--- config.mk ---
export PLATFORM = ihp-sg13g2
export DESIGN_NAME = id_hazard_ctrl_flat
export DESIGN_NICKNAME = d
export VERILOG_FILES = /design/src/rtl/id_hazard_ctrl_if.sv /design/src/rtl/id_hazard_ctrl.sv /design/src/flat_wrapper.sv
export SDC_FILE = /design/constraint.sdc
export NUM_CORES = 1
export LEC_CHECK = 0
export BUFFER_PORTS_ARGS = -buffer_cell sg13g2_buf_2
export CAP_MARGIN = 20
export CORE_UTILIZATION = 50
export DETAILED_ROUTE_END_ITERATION = 10
export MAX_ROUTING_LAYER = Metal4
export PLACE_DENSITY = 0.76
export SLEW_MARGIN = 20
export SYNTH_ARGS = -nofsm -noshare
export SYNTH_HDL_FRONTEND = slang
export SYNTH_SLANG_ARGS = --single-unit
--- constraint.sdc ---
create_clock -name clk -period 2.76 [get_ports clk]
set_input_delay 0.414 -clock clk [delete_from_list [all_inputs] [get_ports clk]]
set_output_delay 0.414 -clock clk [all_outputs]
set_load 0.1 [all_outputs]
--- src/rtl/id_hazard_ctrl_if.sv ---
// Issue-control bus between the ID stage, EX and writeback, seen by id_hazard_ctrl.
// master = pipeline side that drives decode/writeback, slave = the hazard controller.
interface id_hazard_ctrl_if #(
    parameter int MAX_PENDING = 4
);
    localparam int CW = $clog2(MAX_PENDING + 1);

    logic          id_valid;
    logic [4:0]    id_rs;
    logic [4:0]    id_rt;
    logic          id_rt_used;
    logic [4:0]    id_dst;
    logic          id_dst_en;
    logic          ex_busy;
    logic          wb_valid;
    logic [4:0]    wb_reg;
    logic          id_stall;
    logic          id_issue;
    logic          ex_bubble;
    logic [31:0]   pending;
    logic [CW-1:0] inflight;
    logic [1:0]    state;
    logic [15:0]   stall_cycles;
    logic          wb_err;

    modport master (
        output id_valid, id_rs, id_rt, id_rt_used, id_dst, id_dst_en,
               ex_busy, wb_valid, wb_reg,
        input  id_stall, id_issue, ex_bubble, pending, inflight, state,
               stall_cycles, wb_err
    );

    modport slave (
        input  id_valid, id_rs, id_rt, id_rt_used, id_dst, id_dst_en,
               ex_busy, wb_valid, wb_reg,
        output id_stall, id_issue, ex_bubble, pending, inflight, state,
               stall_cycles, wb_err
    );
endinterface

--- src/rtl/id_hazard_ctrl.sv ---
// Scoreboard issue controller between ID and EX: stalls on RAW/WAW hazards,
// a full in-flight window or EX back-pressure, and tracks stall statistics.
module id_hazard_ctrl #(
    parameter int MAX_PENDING = 4,
    parameter int WB_BYPASS   = 1
) (
    input  logic            clk,
    input  logic            rst_n,
    id_hazard_ctrl_if.slave bus
);
    localparam int CW = $clog2(MAX_PENDING + 1);

    localparam logic [1:0] ST_RUN  = 2'd0;
    localparam logic [1:0] ST_HAZ  = 2'd1;
    localparam logic [1:0] ST_FULL = 2'd2;
    localparam logic [1:0] ST_BUSY = 2'd3;

    logic [31:0]   pending_r;
    logic [CW-1:0] inflight_r;
    logic [1:0]    state_r;
    logic [15:0]   stall_cycles_r;
    logic          wb_err_r;

    logic [31:0]   wb_mask_s;
    logic [31:0]   eff_s;
    logic          raw_s;
    logic          waw_s;
    logic          full_s;
    logic          wb_hit_s;
    logic          stall_s;
    logic          issue_s;
    logic          bubble_s;
    logic          set_s;
    logic [31:0]   set_mask_s;
    logic [31:0]   clr_mask_s;
    logic [1:0]    cause_s;
    logic [CW-1:0] inflight_nxt_s;

    // Effective scoreboard: with bypass, a register retiring this cycle is already readable.
    always_comb begin
        wb_mask_s = 32'd1 << bus.wb_reg;
        if ((WB_BYPASS == 32'sd1) && bus.wb_valid) begin
            eff_s = pending_r & ~wb_mask_s & ~32'd1;
        end else begin
            eff_s = pending_r & ~32'd1;
        end
    end

    // Hazard terms and the issue decision.
    always_comb begin
        raw_s    = eff_s[bus.id_rs] | (bus.id_rt_used & eff_s[bus.id_rt]);
        waw_s    = bus.id_dst_en & eff_s[bus.id_dst];
        wb_hit_s = bus.wb_valid & pending_r[bus.wb_reg];
        // A retiring writer frees its window slot in time for a new one.
        full_s   = bus.id_dst_en & (inflight_r == CW'(MAX_PENDING)) & ~wb_hit_s;
        stall_s  = bus.id_valid & (bus.ex_busy | raw_s | waw_s | full_s);
        issue_s  = bus.id_valid & ~stall_s;
        bubble_s = ~bus.ex_busy & ~issue_s;
    end

    // Stall cause, highest priority first.
    always_comb begin
        if (!bus.id_valid) begin
            cause_s = ST_RUN;
        end else if (bus.ex_busy) begin
            cause_s = ST_BUSY;
        end else if (raw_s || waw_s) begin
            cause_s = ST_HAZ;
        end else if (full_s) begin
            cause_s = ST_FULL;
        end else begin
            cause_s = ST_RUN;
        end
    end

    // Scoreboard set/clear masks and next in-flight count.
    always_comb begin
        set_s = issue_s & bus.id_dst_en & (bus.id_dst != 5'd0);
        if (set_s) begin
            set_mask_s = 32'd1 << bus.id_dst;
        end else begin
            set_mask_s = 32'd0;
        end
        if (wb_hit_s) begin
            clr_mask_s = wb_mask_s;
        end else begin
            clr_mask_s = 32'd0;
        end
        case ({set_s, wb_hit_s})
            2'b10:   inflight_nxt_s = inflight_r + CW'(1);
            2'b01:   inflight_nxt_s = inflight_r - CW'(1);
            default: inflight_nxt_s = inflight_r;
        endcase
    end

    // State registers; set beats clear when one register retires and reissues together.
    always_ff @(posedge clk) begin
        if (!rst_n) begin
            pending_r      <= 32'd0;
            inflight_r     <= '0;
            state_r        <= ST_RUN;
            stall_cycles_r <= 16'd0;
            wb_err_r       <= 1'b0;
        end else begin
            pending_r  <= (pending_r & ~clr_mask_s) | set_mask_s;
            inflight_r <= inflight_nxt_s;
            state_r    <= cause_s;
            if (stall_s && (stall_cycles_r != 16'hFFFF)) begin
                stall_cycles_r <= stall_cycles_r + 16'd1;
            end else begin
                stall_cycles_r <= stall_cycles_r;
            end
            if (bus.wb_valid && !wb_hit_s) begin
                wb_err_r <= 1'b1;
            end else begin
                wb_err_r <= wb_err_r;
            end
        end
    end

    assign bus.id_stall     = stall_s;
    assign bus.id_issue     = issue_s;
    assign bus.ex_bubble    = bubble_s;
    assign bus.pending      = pending_r;
    assign bus.inflight     = inflight_r;
    assign bus.state        = state_r;
    assign bus.stall_cycles = stall_cycles_r;
    assign bus.wb_err       = wb_err_r;
endmodule

--- src/flat_wrapper.sv ---
// flat-port wrapper written by rule: the top's interface ports become plain ports
module id_hazard_ctrl_flat 
#(
    parameter int MAX_PENDING = 4,
    parameter int WB_BYPASS   = 1
)
  (clk, rst_n, bus_id_valid, bus_id_rs, bus_id_rt, bus_id_rt_used, bus_id_dst, bus_id_dst_en, bus_ex_busy, bus_wb_valid, bus_wb_reg, bus_id_stall, bus_id_issue, bus_ex_bubble, bus_pending, bus_inflight, bus_state, bus_stall_cycles, bus_wb_err);
  id_hazard_ctrl_if #(.MAX_PENDING(MAX_PENDING)) bus_i ();
  input  logic clk;
  input  logic rst_n;
  input wire logic [$bits(bus_i.id_valid)-1:0] bus_id_valid;
  input wire logic [$bits(bus_i.id_rs)-1:0] bus_id_rs;
  input wire logic [$bits(bus_i.id_rt)-1:0] bus_id_rt;
  input wire logic [$bits(bus_i.id_rt_used)-1:0] bus_id_rt_used;
  input wire logic [$bits(bus_i.id_dst)-1:0] bus_id_dst;
  input wire logic [$bits(bus_i.id_dst_en)-1:0] bus_id_dst_en;
  input wire logic [$bits(bus_i.ex_busy)-1:0] bus_ex_busy;
  input wire logic [$bits(bus_i.wb_valid)-1:0] bus_wb_valid;
  input wire logic [$bits(bus_i.wb_reg)-1:0] bus_wb_reg;
  output wire logic [$bits(bus_i.id_stall)-1:0] bus_id_stall;
  output wire logic [$bits(bus_i.id_issue)-1:0] bus_id_issue;
  output wire logic [$bits(bus_i.ex_bubble)-1:0] bus_ex_bubble;
  output wire logic [$bits(bus_i.pending)-1:0] bus_pending;
  output wire logic [$bits(bus_i.inflight)-1:0] bus_inflight;
  output wire logic [$bits(bus_i.state)-1:0] bus_state;
  output wire logic [$bits(bus_i.stall_cycles)-1:0] bus_stall_cycles;
  output wire logic [$bits(bus_i.wb_err)-1:0] bus_wb_err;
  assign bus_i.id_valid = bus_id_valid;
  assign bus_i.id_rs = bus_id_rs;
  assign bus_i.id_rt = bus_id_rt;
  assign bus_i.id_rt_used = bus_id_rt_used;
  assign bus_i.id_dst = bus_id_dst;
  assign bus_i.id_dst_en = bus_id_dst_en;
  assign bus_i.ex_busy = bus_ex_busy;
  assign bus_i.wb_valid = bus_wb_valid;
  assign bus_i.wb_reg = bus_wb_reg;
  assign bus_id_stall = bus_i.id_stall;
  assign bus_id_issue = bus_i.id_issue;
  assign bus_ex_bubble = bus_i.ex_bubble;
  assign bus_pending = bus_i.pending;
  assign bus_inflight = bus_i.inflight;
  assign bus_state = bus_i.state;
  assign bus_stall_cycles = bus_i.stall_cycles;
  assign bus_wb_err = bus_i.wb_err;
  id_hazard_ctrl #(.MAX_PENDING(MAX_PENDING), .WB_BYPASS(WB_BYPASS)) u_core (.clk(clk), .rst_n(rst_n), .bus(bus_i));
endmodule
==> run_results.csv, run 1 <==
group,metric,value,unit
synthesis,synth_compound_area_share,11.8,%
floorplanning,start_util,51.8,%
placed_design,globalplace.congestion,0.792,
placed_design,io_buffers,83,
run_status,status,"completed",
pwr,power.leakage,430,nW
detailed_routing,drt-total-wl,22.9,mm
sta,drv_fanout,0,
detailed_routing,via_per_inst,6.85,
detailed_routing,antenna_left,0,
critical_path,max_stage_delay,0.31,ns
layout,area_growth_syn_to_layout,16.7,%
sta,hold_viol,0,
synthesis,yosysSeqAreaShare,31.8,%
floorplanning,pin_count,84,
grt,grt_use_total,15.9,%
floorplanning,fp.dieW,164,µm
synthesis,yosys_warnings,1,
grt,grt_overflow,0,
clock_network,cts_buffer_depth,2,
sta,finalCriticalPeriod,2.70,ns
sta,setup_slack,0.0615,ns
critical_path,crit_type,"input port to output port",
synthesis,synth_comb_area_leader,"simple AND/OR/NAND/NOR gates",
clock_network,cts_tree,"built",
clock_network,cts_root_buffer,"buf_4",
sta,timing.fmax,371,MHz
sta,rsz0062_at_grt,"yes",
grt,busiest_layer,"Metal2",
critical_path,end_kind,"output port",
clock_network,clock-sinks,54,
synthesis,synth-xor-area-share,0.698,%
placed_design,dp_hpwl,18.2,mm
detailed_routing,drc,0,
critical_path,required,2.35,ns
synthesis,postSynthAreaPerCell,14.0,µm²
sta,tightest_slew,0.485,ns
grt,grt_pass1_wl,34.9,mm
floorplanning,die-height,164,µm
flow_run,max_cap_viol_count,0,
layout,drive_gt1_share,16.1,%
layout,fin_nets,792,
floorplanning,coreArea,0.0160,mm²
synthesis,yosysUniqueCellTypes,35,
floorplanning,rows,33,
critical_path,critical-path-top-delay-family,"simple AND/OR/NAND/NOR gates",
detailed_routing,wl_per_cell,29.8,µm
placed_design,post-place-ws,-0.0159,ns
grt,antenna_found_initial,0,
placed_design,dpl.cell_count,740,
critical_path,start_kind,"input port",
detailed_routing,via_count,5273,
clock_network,clkTransAtPathRegs,0.05,ns
synthesis,synth_cells,593,
critical_path,arrival,2.28,ns
sta,setup_violations,0,
floorplanning,die_area,0.0269,mm²
pwr,power_density,176,mW/mm²
sta,clock_skew,0.0241,ns
layout,final_cell_area,0.00971,mm²
sta,finalMaxSlewViolations,0,
grt,grt_start_max_net_pins,9,
sta,holdWs,0.301,ns
detailed_routing,drt_iter0_drc,550,
clock_network,ctsHoldBuffers,0,
sta,fin_crit_sh,97.8,%
clock_network,clk_latency,0.26,ns
layout,fin_cells,770,
layout,diodes,0,
critical_path,path_cells,"buf_2, nor2b_1, nand3_1, nand3_1, a21o_1, a221oi_1, nand3b_1, or4_1, nor2_2, nor2_2, buf_16",
synthesis,syn_area,0.00832,mm²
detailed_routing,first_pass_iters,5,
synthesis,synthSimpleGateAreaFrac,36.4,%
sta,slew-limit-headroom,80.6,%
clock_network,htreeDepth,3,
grt,grt_pass1_vias,5116,
pwr,peakVddDrop,3.02,mV
grt,metal3_usage,18.7,%
synthesis,synth-seq-cells,54,
floorplanning,n_tap_cell,0,
clock_network,cts_made_buffers,9,
critical_path,crit_fanout,8,
critical_path,crit_buf_inv,2,
grt,use_metal4,1.05,%
placed_design,post_dp_cell_area,0.00940,mm²
critical_path,critPathSlowestCell,"nor2b_1",
critical_path,r2r_slack,0.60,ns
min_path,hp-class,"register to register",
synthesis,synth_mux_area_share,9.36,%
grt,grt.metal2_usage,27.1,%
## what timing repair did
item,in CTS,in global routing
setup endpoints to repair,1,3
setup buffers,1,13
gates cloned,0,0
pin swaps,1,7
gates resized for setup,0,3
## cell families after synthesis
| logic type | Yosys count |
|---|---|
| flops | 54 |
| other cells | 1 |
| compound gates | 99 |
| mux | 33 |
| buf+inv | 81 |
| xor+xnor | 4 |
| simple gates | 321 |
## worst min-delay path: stages (launching register included)
cell and delay (ns):
dfrbpq_1 0.19, a21oi_1 0.05, nor2_1 0.04
## cells in the mapped netlist
library cell	instances	area share [%]
a22oi_1	13	1.7
buf_1	26	2.3
nor4_2	2	0.52
xnor2_1	3	0.52
a221oi_1	10	1.7
and2_1	29	3.2
mux2_1	24	5.2
buf_2	12	1.3
or3_1	2	0.31
inv_1	28	1.8
xor2_1	1	0.17
or2_1	4	0.44
and4_1	11	1.9
nand4_1	41	5.4
nand3b_1	5	0.76
or4_1	1	0.17
nor2b_1	16	1.7
nand2b_1	7	0.76
nor2b_2	1	0.15
nor2_1	38	3.3
a21oi_1	29	3.2
nand3_1	87	9.5
dfrbpq_1	54	32
mux4_1	9	4.1
nand2_1	36	3.1
o21ai_1	45	4.9
nor3_1	21	2.3
nor2_2	3	0.39
nor4_1	6	0.79
buf_8	3	0.85
buf_4	8	1.4
buf_16	4	2.2
a21o_1	2	0.31
tiehi	1	0.087
and3_1	11	1.7
## final cells by class
cell class                 instances  area (µm²)
inverter                          28         152
fill                             901        6340
timing repair buffer             161        1450
sequential                        54        2670
clock buffer                      14         167
clock inverter                     2        10.9
multi-input combinational        457        4870
tie                               54         392
## through the flow
step / power, mW / utilization (%) / TNS [ns]
after floorplan: 1.31 / - / -0.0141
after global placement: 1.37 / 58.6 / 0
after detailed placement: 1.38 / 58.6 / -0.0159
after CTS: 1.71 / 59.7 / 0
after global routing: 1.77 / 60.5 / -0.0405
final: 1.71 / 60.5 / 0
## final timing paths
kind / depth (start not counted) / from / end
min reg2reg: 2 / u_core.bus.wb_err$_SDFFE_PN0P_ / u_core.bus.wb_err$_SDFFE_PN0P_
max: 11 / bus_wb_reg[2] / bus_ex_bubble
min: 2 / u_core.bus.wb_err$_SDFFE_PN0P_ / u_core.bus.wb_err$_SDFFE_PN0P_
max reg2reg: 10 / u_core.bus.pending[0]$_SDFF_PN0_ / u_core.bus.pending[18]$_SDFF_PN0_
## power by group
part	total, mW	switching, mW	internal, mW
registers	1.08	0.00809	1.07
logic	0.299	0.199	0.100
clock network	0.338	0.194	0.143
## layer usage
metal   part of all wire [%]  wire length (µm)
Metal2                    44             10100
Metal3                    46             10600
Metal4                    10              2320
Metal5                     0                 0
## flip-flops by register name, summed over array words and instances, names as in the netlist
name,cells
u_core.bus.wb_err,1
u_core.bus.stall_cycles,16
u_core.bus.state,2
u_core.bus.pending,32
u_core.bus.inflight,3
## layout by cell type, fill, tap and decap left out, types with 2 or more instances in the layout
cell and count:
or2_1 4, nand2_1 36, nor2b_2 3, nor3_1 21
a21oi_1 29, dfrbpq_2 11, or3_1 2, mux4_1 9
mux2_1 24, xnor2_1 3, nand3b_1 5, nand3_1 87
inv_1 30, a221oi_1 10, nor2_1 35, nor4_1 6
a21o_1 2, and4_1 11, nor4_2 2, o21ai_1 45
a22oi_1 13, dfrbpq_1 43, nand2b_1 7, buf_16 3
buf_2 89, buf_4 10, tiehi 54, nand4_1 41
nor2_2 6, nor2b_1 14, buf_1 73, and3_1 11
and2_1 29
(Power assumes the default switching activity.)
==> inputs of run 2 (changes only) <==
Settings changed: CORE_MARGIN set to 20, RECOVER_POWER set to 50.
Clock period 2.76 ns to 3.3 ns, I/O delays scaled along.
==> run 2 against run 1 <==
Core utilization fell by 3.0 points. Routed wire length fell by 2.2%. Cell area fell by 4.9%. Final cell count fell by 3.8%. Global-route usage fell by 1.2 points. Largest power group unchanged. Register-to-register slack improved by 0.47 ns.
==> run_results.csv, run 2 (same netlist as run 1, synthesis figures left out) <==
group,metric,value,unit
run_status,status,"completed",
sta,finalCriticalPeriod,3.06,ns
detailed_routing,drt_iter0_drc,503,
clock_network,cts_root_buffer,"buf_4",
grt,grt_pass1_wl,34.2,mm
grt,grt_overflow,0,
pwr,seqPwrFrac,65.1,%
clock_network,clk_latency,0.25,ns
sta,tightest_slew,0.516,ns
layout,area_growth_syn_to_layout,10.9,%
pwr,power_density,150,mW/mm²
pwr,intPower,1.06,mW
detailed_routing,dr_wl_metal3,10.1,mm
sta,slew-limit-headroom,79.4,%
layout,fillers,947,
detailed_routing,drt-total-wl,22.4,mm
flow_run,max_cap_viol_count,0,
detailed_routing,drc,0,
placed_design,dp_hpwl,17.9,mm
detailed_routing,wl_per_cell,30.3,µm
grt,grt_use_total,14.7,%
floorplanning,rows,33,
grt,antenna_found_initial,0,
pwr,peakVddDrop,1.45,mV
clock_network,ctsHoldBuffers,0,
sta,setup_violations,0,
grt,grt.metal2_usage,25.3,%
grt,grt_start_max_net_pins,9,
layout,final_common_cell,"buf_1",
layout,final_cell_mix,"109 x buf_1, 87 x nand3_1, 54 x dfrbpq_1, 54 x tiehi, 45 x o21ai_1",
layout,final_util,57.5,%
critical_path,required,2.80,ns
critical_path,rr_worst_depth,9,
critical_path,arrival,2.57,ns
pwr,power.leakage,449,nW
floorplanning,start_util,51.8,%
clock_network,ctsResizeCount,0,
min_path,hp-class,"register to register",
clock_network,clkTransAtPathRegs,0.05,ns
detailed_routing,wl_metal4,2.48,mm
floorplanning,pin_count,84,
sta,finalMaxSlewViolations,0,
pwr,power.switching,319,µW
pwr,comb_power_share,16.7,%
clock_network,cts_made_buffers,9,
critical_path,crit_fanout,8,
floorplanning,die-height,169,µm
floorplanning,coreArea,0.0160,mm²
critical_path,start_kind,"input port",
sta,timing.fmax,327,MHz
critical_path,crit_type,"input port to output port",
detailed_routing,first_pass_iters,5,
detailed_routing,wl_metal2,9.84,mm
critical_path,r2r_slack,1.07,ns
layout,diodes,0,
grt,use_metal4,1.27,%
floorplanning,fp.dieW,169,µm
sta,fin_crit_sh,92.7,%
min_path,hold_path_depth,2,
pwr,swShare,23.1,%
detailed_routing,antenna_left,0,
critical_path,end_kind,"output port",
clock_network,cts_buffer_depth,2,
grt,grt_pass1_vias,4985,
placed_design,globalplace.congestion,0.741,
grt,busiest_layer,"Metal2",
grt,metal3_usage,16.7,%
sta,rsz0062_at_grt,"no",
sta,hold_viol,0,
clock_network,cts_setup_buffers,0,
floorplanning,n_tap_cell,0,
sta,drv_fanout,0,
sta,fin_tns_setup,0,ns
clock_network,htreeDepth,3,
detailed_routing,via_per_inst,6.96,
floorplanning,die_area,0.0286,mm²
layout,largest_reg_flops,32,
clock_network,cts_tree,"built",
placed_design,io_buffers,83,
clock_network,clock-sinks,54,
sta,clock_skew,0.00650,ns
detailed_routing,via_count,5159,
pwr,p_clk_share,18.2,%
layout,fin_nets,768,
layout,drive_gt1_share,5.94,%
[run 2: changes by cell type in the layout (fill, tap and decap cells not counted), sizes merged]
cell,change
buf,-29
[run 2: stage by stage]
| stage | instance area (µm²) | std cells | setup WS [ns] | total power [mW] | hold slack [ns] |
|---|---|---|---|---|---|
| global route | 9230 | 741 | 0.128 | 1.43 | 0.340 |
| floorplan | 8710 | 646 | 0.193 | 1.10 | 0.536 |
| global placement | 9190 | 730 | 0.400 | 1.14 | 0.275 |
| CTS | 9330 | 741 | 0.347 | 1.39 | 0.306 |
| detailed placement | 9190 | 730 | 0.353 | 1.14 | 0.291 |
| finish | 9230 | 741 | 0.240 | 1.38 | 0.295 |
[run 2: cell type report]
class                   instances  area, µm²  area share (%)
repair buffers                137       1050            11.3
inverters                      28        152            1.65
tie cells                      54        392            4.25
clock inverters                 2       10.9           0.118
clock buffers                   9        131            1.42
flip-flops and latches         54       2650            28.7
multi-input cells             457       4850            52.6
[run 2: per-layer routing]
layer | vias up | share of wire [%]
Metal3 | 391 | 45
Metal1 | 2451 | -
Metal2 | 2317 | 44
Metal4 | 0 | 11
Metal5 | - | 0
[run 2: final timing paths]
kind / from / endpoint
setup / recovery: bus_wb_reg[1] / bus_ex_bubble
hold / removal: u_core.bus.wb_err$_SDFFE_PN0P_ / u_core.bus.wb_err$_SDFFE_PN0P_
hold reg to reg: u_core.bus.wb_err$_SDFFE_PN0P_ / u_core.bus.wb_err$_SDFFE_PN0P_
setup reg to reg: u_core.bus.pending[24]$_SDFF_PN0_ / u_core.bus.pending[1]$_SDFF_PN0_
[run 2: power groups by stage]
| stage | Clock (mW) | Sequential [mW] | Combinational [mW] |
|---|---|---|---|
| after floorplan | 0 | 0.945 | 0.151 |
| after global placement | 0 | 0.913 | 0.224 |
| after detailed placement | 0 | 0.914 | 0.226 |
| after CTS | 0.259 | 0.899 | 0.227 |
| after global routing | 0.283 | 0.899 | 0.246 |
| final | 0.252 | 0.900 | 0.231 |
[run 2: critical path, cell delays in order]
cell and delay [ns]:
buf_1 0.21, buf_1 0.23, buf_1 0.20, inv_1 0.18
mux2_1 0.19, or3_1 0.09, nand4_1 0.21, and4_1 0.22
or4_1 0.24, nor2_2 0.07, nor2_1 0.04, buf_2 0.19
==> inputs of run 3 (changes only) <==
Settings changed: CORE_UTILIZATION 50 to 25, GPL_TIMING_DRIVEN set to 0, HOLD_SLACK_MARGIN set to 0.05, PLACE_DENSITY 0.76 to 0.45.
==> run 3 against run 2 <==
Cell area up 7.2%. Non-clock buffer count up 40. Largest power group unchanged. Highest routed layer unchanged. Combinational power up 19%. Clock-buffer cell count unchanged. Total power up 13%. Largest cell class unchanged. Critical path type unchanged.
==> run_results.csv, run 3 (same netlist as run 1, synthesis figures left out) <==
group,metric,value,unit
sta,finalMaxSlewViolations,0,
clock_network,cts_buffer_depth,2,
sta,finalCriticalPeriod,3.18,ns
sta,setup_violations,0,
layout,area_growth_syn_to_layout,19.0,%
critical_path,crit_buf_inv,8,
layout,drive_gt1_share,8.71,%
pwr,power.leakage,1420,nW
min_path,hp-class,"register to register",
layout,fillers,2268,
layout,final_cell_mix,"126 x buf_1, 87 x nand3_1, 54 x dfrbpq_1, 54 x tiehi, 45 x o21ai_1",
flow_run,max_cap_viol_count,0,
critical_path,start_kind,"input port",
grt,grt_use_total,10.6,%
placed_design,dp_hpwl,22.8,mm
floorplanning,rows,47,
grt,grt_pass1_wl,41.3,mm
floorplanning,start_util,25.7,%
clock_network,cts_tree,"built",
floorplanning,pin_count,84,
clock_network,clkTransAtPathRegs,0.03,ns
critical_path,critical-path-top-delay-family,"buffers and inverters",
pwr,power_density,158,mW/mm²
sta,rsz0062_at_grt,"no",
sta,fin_crit_sh,96.3,%
detailed_routing,drc,0,
grt,grt_pass1_vias,5303,
sta,slew-limit-headroom,75.0,%
sta,drv_fanout,0,
grt,grt_overflow,0,
clock_network,clk_latency,0.19,ns
sta,hold_viol,0,
floorplanning,die_area,0.0495,mm²
layout,multi_input_area,0.00486,mm²
floorplanning,coreArea,0.0323,mm²
detailed_routing,drt-total-wl,28.7,mm
layout,seq_area,0.00265,mm²
floorplanning,die-height,222,µm
clock_network,cts_made_buffers,9,
sta,clock_skew,0.00723,ns
sta,fin_tns_setup,0,ns
pwr,peakVddDrop,3.91,mV
sta,holdWs,0.282,ns
run_status,status,"completed",
grt,antenna_found_initial,0,
detailed_routing,via_count,5364,
grt,grt_start_max_net_pins,9,
detailed_routing,first_pass_iters,5,
clock_network,clock-sinks,54,
sta,timing.fmax,315,MHz
critical_path,max_stage_delay,0.23,ns
layout,diodes,0,
floorplanning,n_tap_cell,0,
critical_path,crit_type,"input port to output port",
critical_path,cp_common_cell,"buf_2",
placed_design,globalplace.congestion,0.732,
floorplanning,fp.dieW,222,µm
layout,final_common_cell,"buf_1",
critical_path,required,2.80,ns
critical_path,path_cells,"buf_16, buf_2, buf_16, buf_2, nor2_2, nand4_1, buf_2, nand3b_1, a21oi_1, o21ai_1, a22oi_1, buf_1, nor4_2, buf_8, nor2_1, buf_4",
critical_path,crit_fanout,8,
critical_path,arrival,2.68,ns
critical_path,end_kind,"output port",
placed_design,io_buffers,69,
layout,fin_nets,808,
detailed_routing,wl_per_cell,36.7,µm
clock_network,cts_root_buffer,"buf_8",
detailed_routing,via_per_inst,6.87,
layout,final_util,30.6,%
detailed_routing,drt_iter0_drc,432,
sta,tightest_slew,0.626,ns
clock_network,ctsHoldBuffers,0,
critical_path,critPathSlowestCell,"nor4_2",
clock_network,htreeDepth,3,
layout,largest_reg_flops,32,
detailed_routing,antenna_left,0,
## run 3: area by class of cell
| cell class | instances | area share (%) |
|---|---|---|
| multi-input combinational | 457 | 49.1 |
| sequential | 54 | 26.7 |
| timing repair buffer | 124 | 9.70 |
| buffer | 53 | 6.73 |
| tie | 54 | 3.96 |
| clock buffer | 9 | 2.15 |
| inverter | 28 | 1.54 |
| clock inverter | 2 | 0.110 |
## run 3: stage by stage
stage | std cells | instance area, µm² | setup WS (ns) | power, mW
floorplan | 646 | 8710 | 0.193 | 1.10
detailed placement | 750 | 9590 | -0.356 | 1.18
finish | 781 | 9900 | 0.122 | 1.56
global route | 781 | 9900 | 0.0257 | 1.62
global placement | 715 | 9330 | 0.193 | 1.17
CTS | 777 | 9940 | 0.0156 | 1.57
## run 3: final timing paths
| path | start | to | slack (ns) | cells after the start |
|---|---|---|---|---|
| min reg2reg | u_core.bus.wb_err$_SDFFE_PN0P_ | u_core.bus.wb_err$_SDFFE_PN0P_ | 0.28 | 2 |
| max reg2reg | u_core.bus.pending[7]$_SDFF_PN0_ | u_core.bus.stall_cycles[7]$_SDFFE_PN0P_ | 0.98 | 12 |
| max | bus_wb_reg[1] | bus_id_stall | 0.12 | 16 |
| min | u_core.bus.wb_err$_SDFFE_PN0P_ | u_core.bus.wb_err$_SDFFE_PN0P_ | 0.28 | 2 |
## run 3: worst reg2reg max path, delay by kind of cell, from the launching register on
kind / cells / stage delay [ns]
buffers and inverters: 4 / 0.57
flip-flops: 1 / 0.29
multiplexers: 2 / 0.43
AND/OR/NAND/NOR: 6 / 0.91
## run 3: report_power, final
group          switching (mW)  total [mW]  internal [mW]
Combinational           0.184       0.276         0.0917
Clock                   0.179       0.384          0.203
Sequential            0.00678       0.904          0.897
## run 3: metal layers
metal	track usage [%]	wire [µm]
Metal4	0.269	1930
Metal2	18.6	13500
Metal3	12.5	13200
Metal5	-	0
## run 3: what timing repair did
item                                   CTS  global route
gates resized for setup                  2             7
endpoints found under the hold margin    0             0
setup buffers                           16             4
setup endpoints to repair                3             3
pin swaps                                8             4
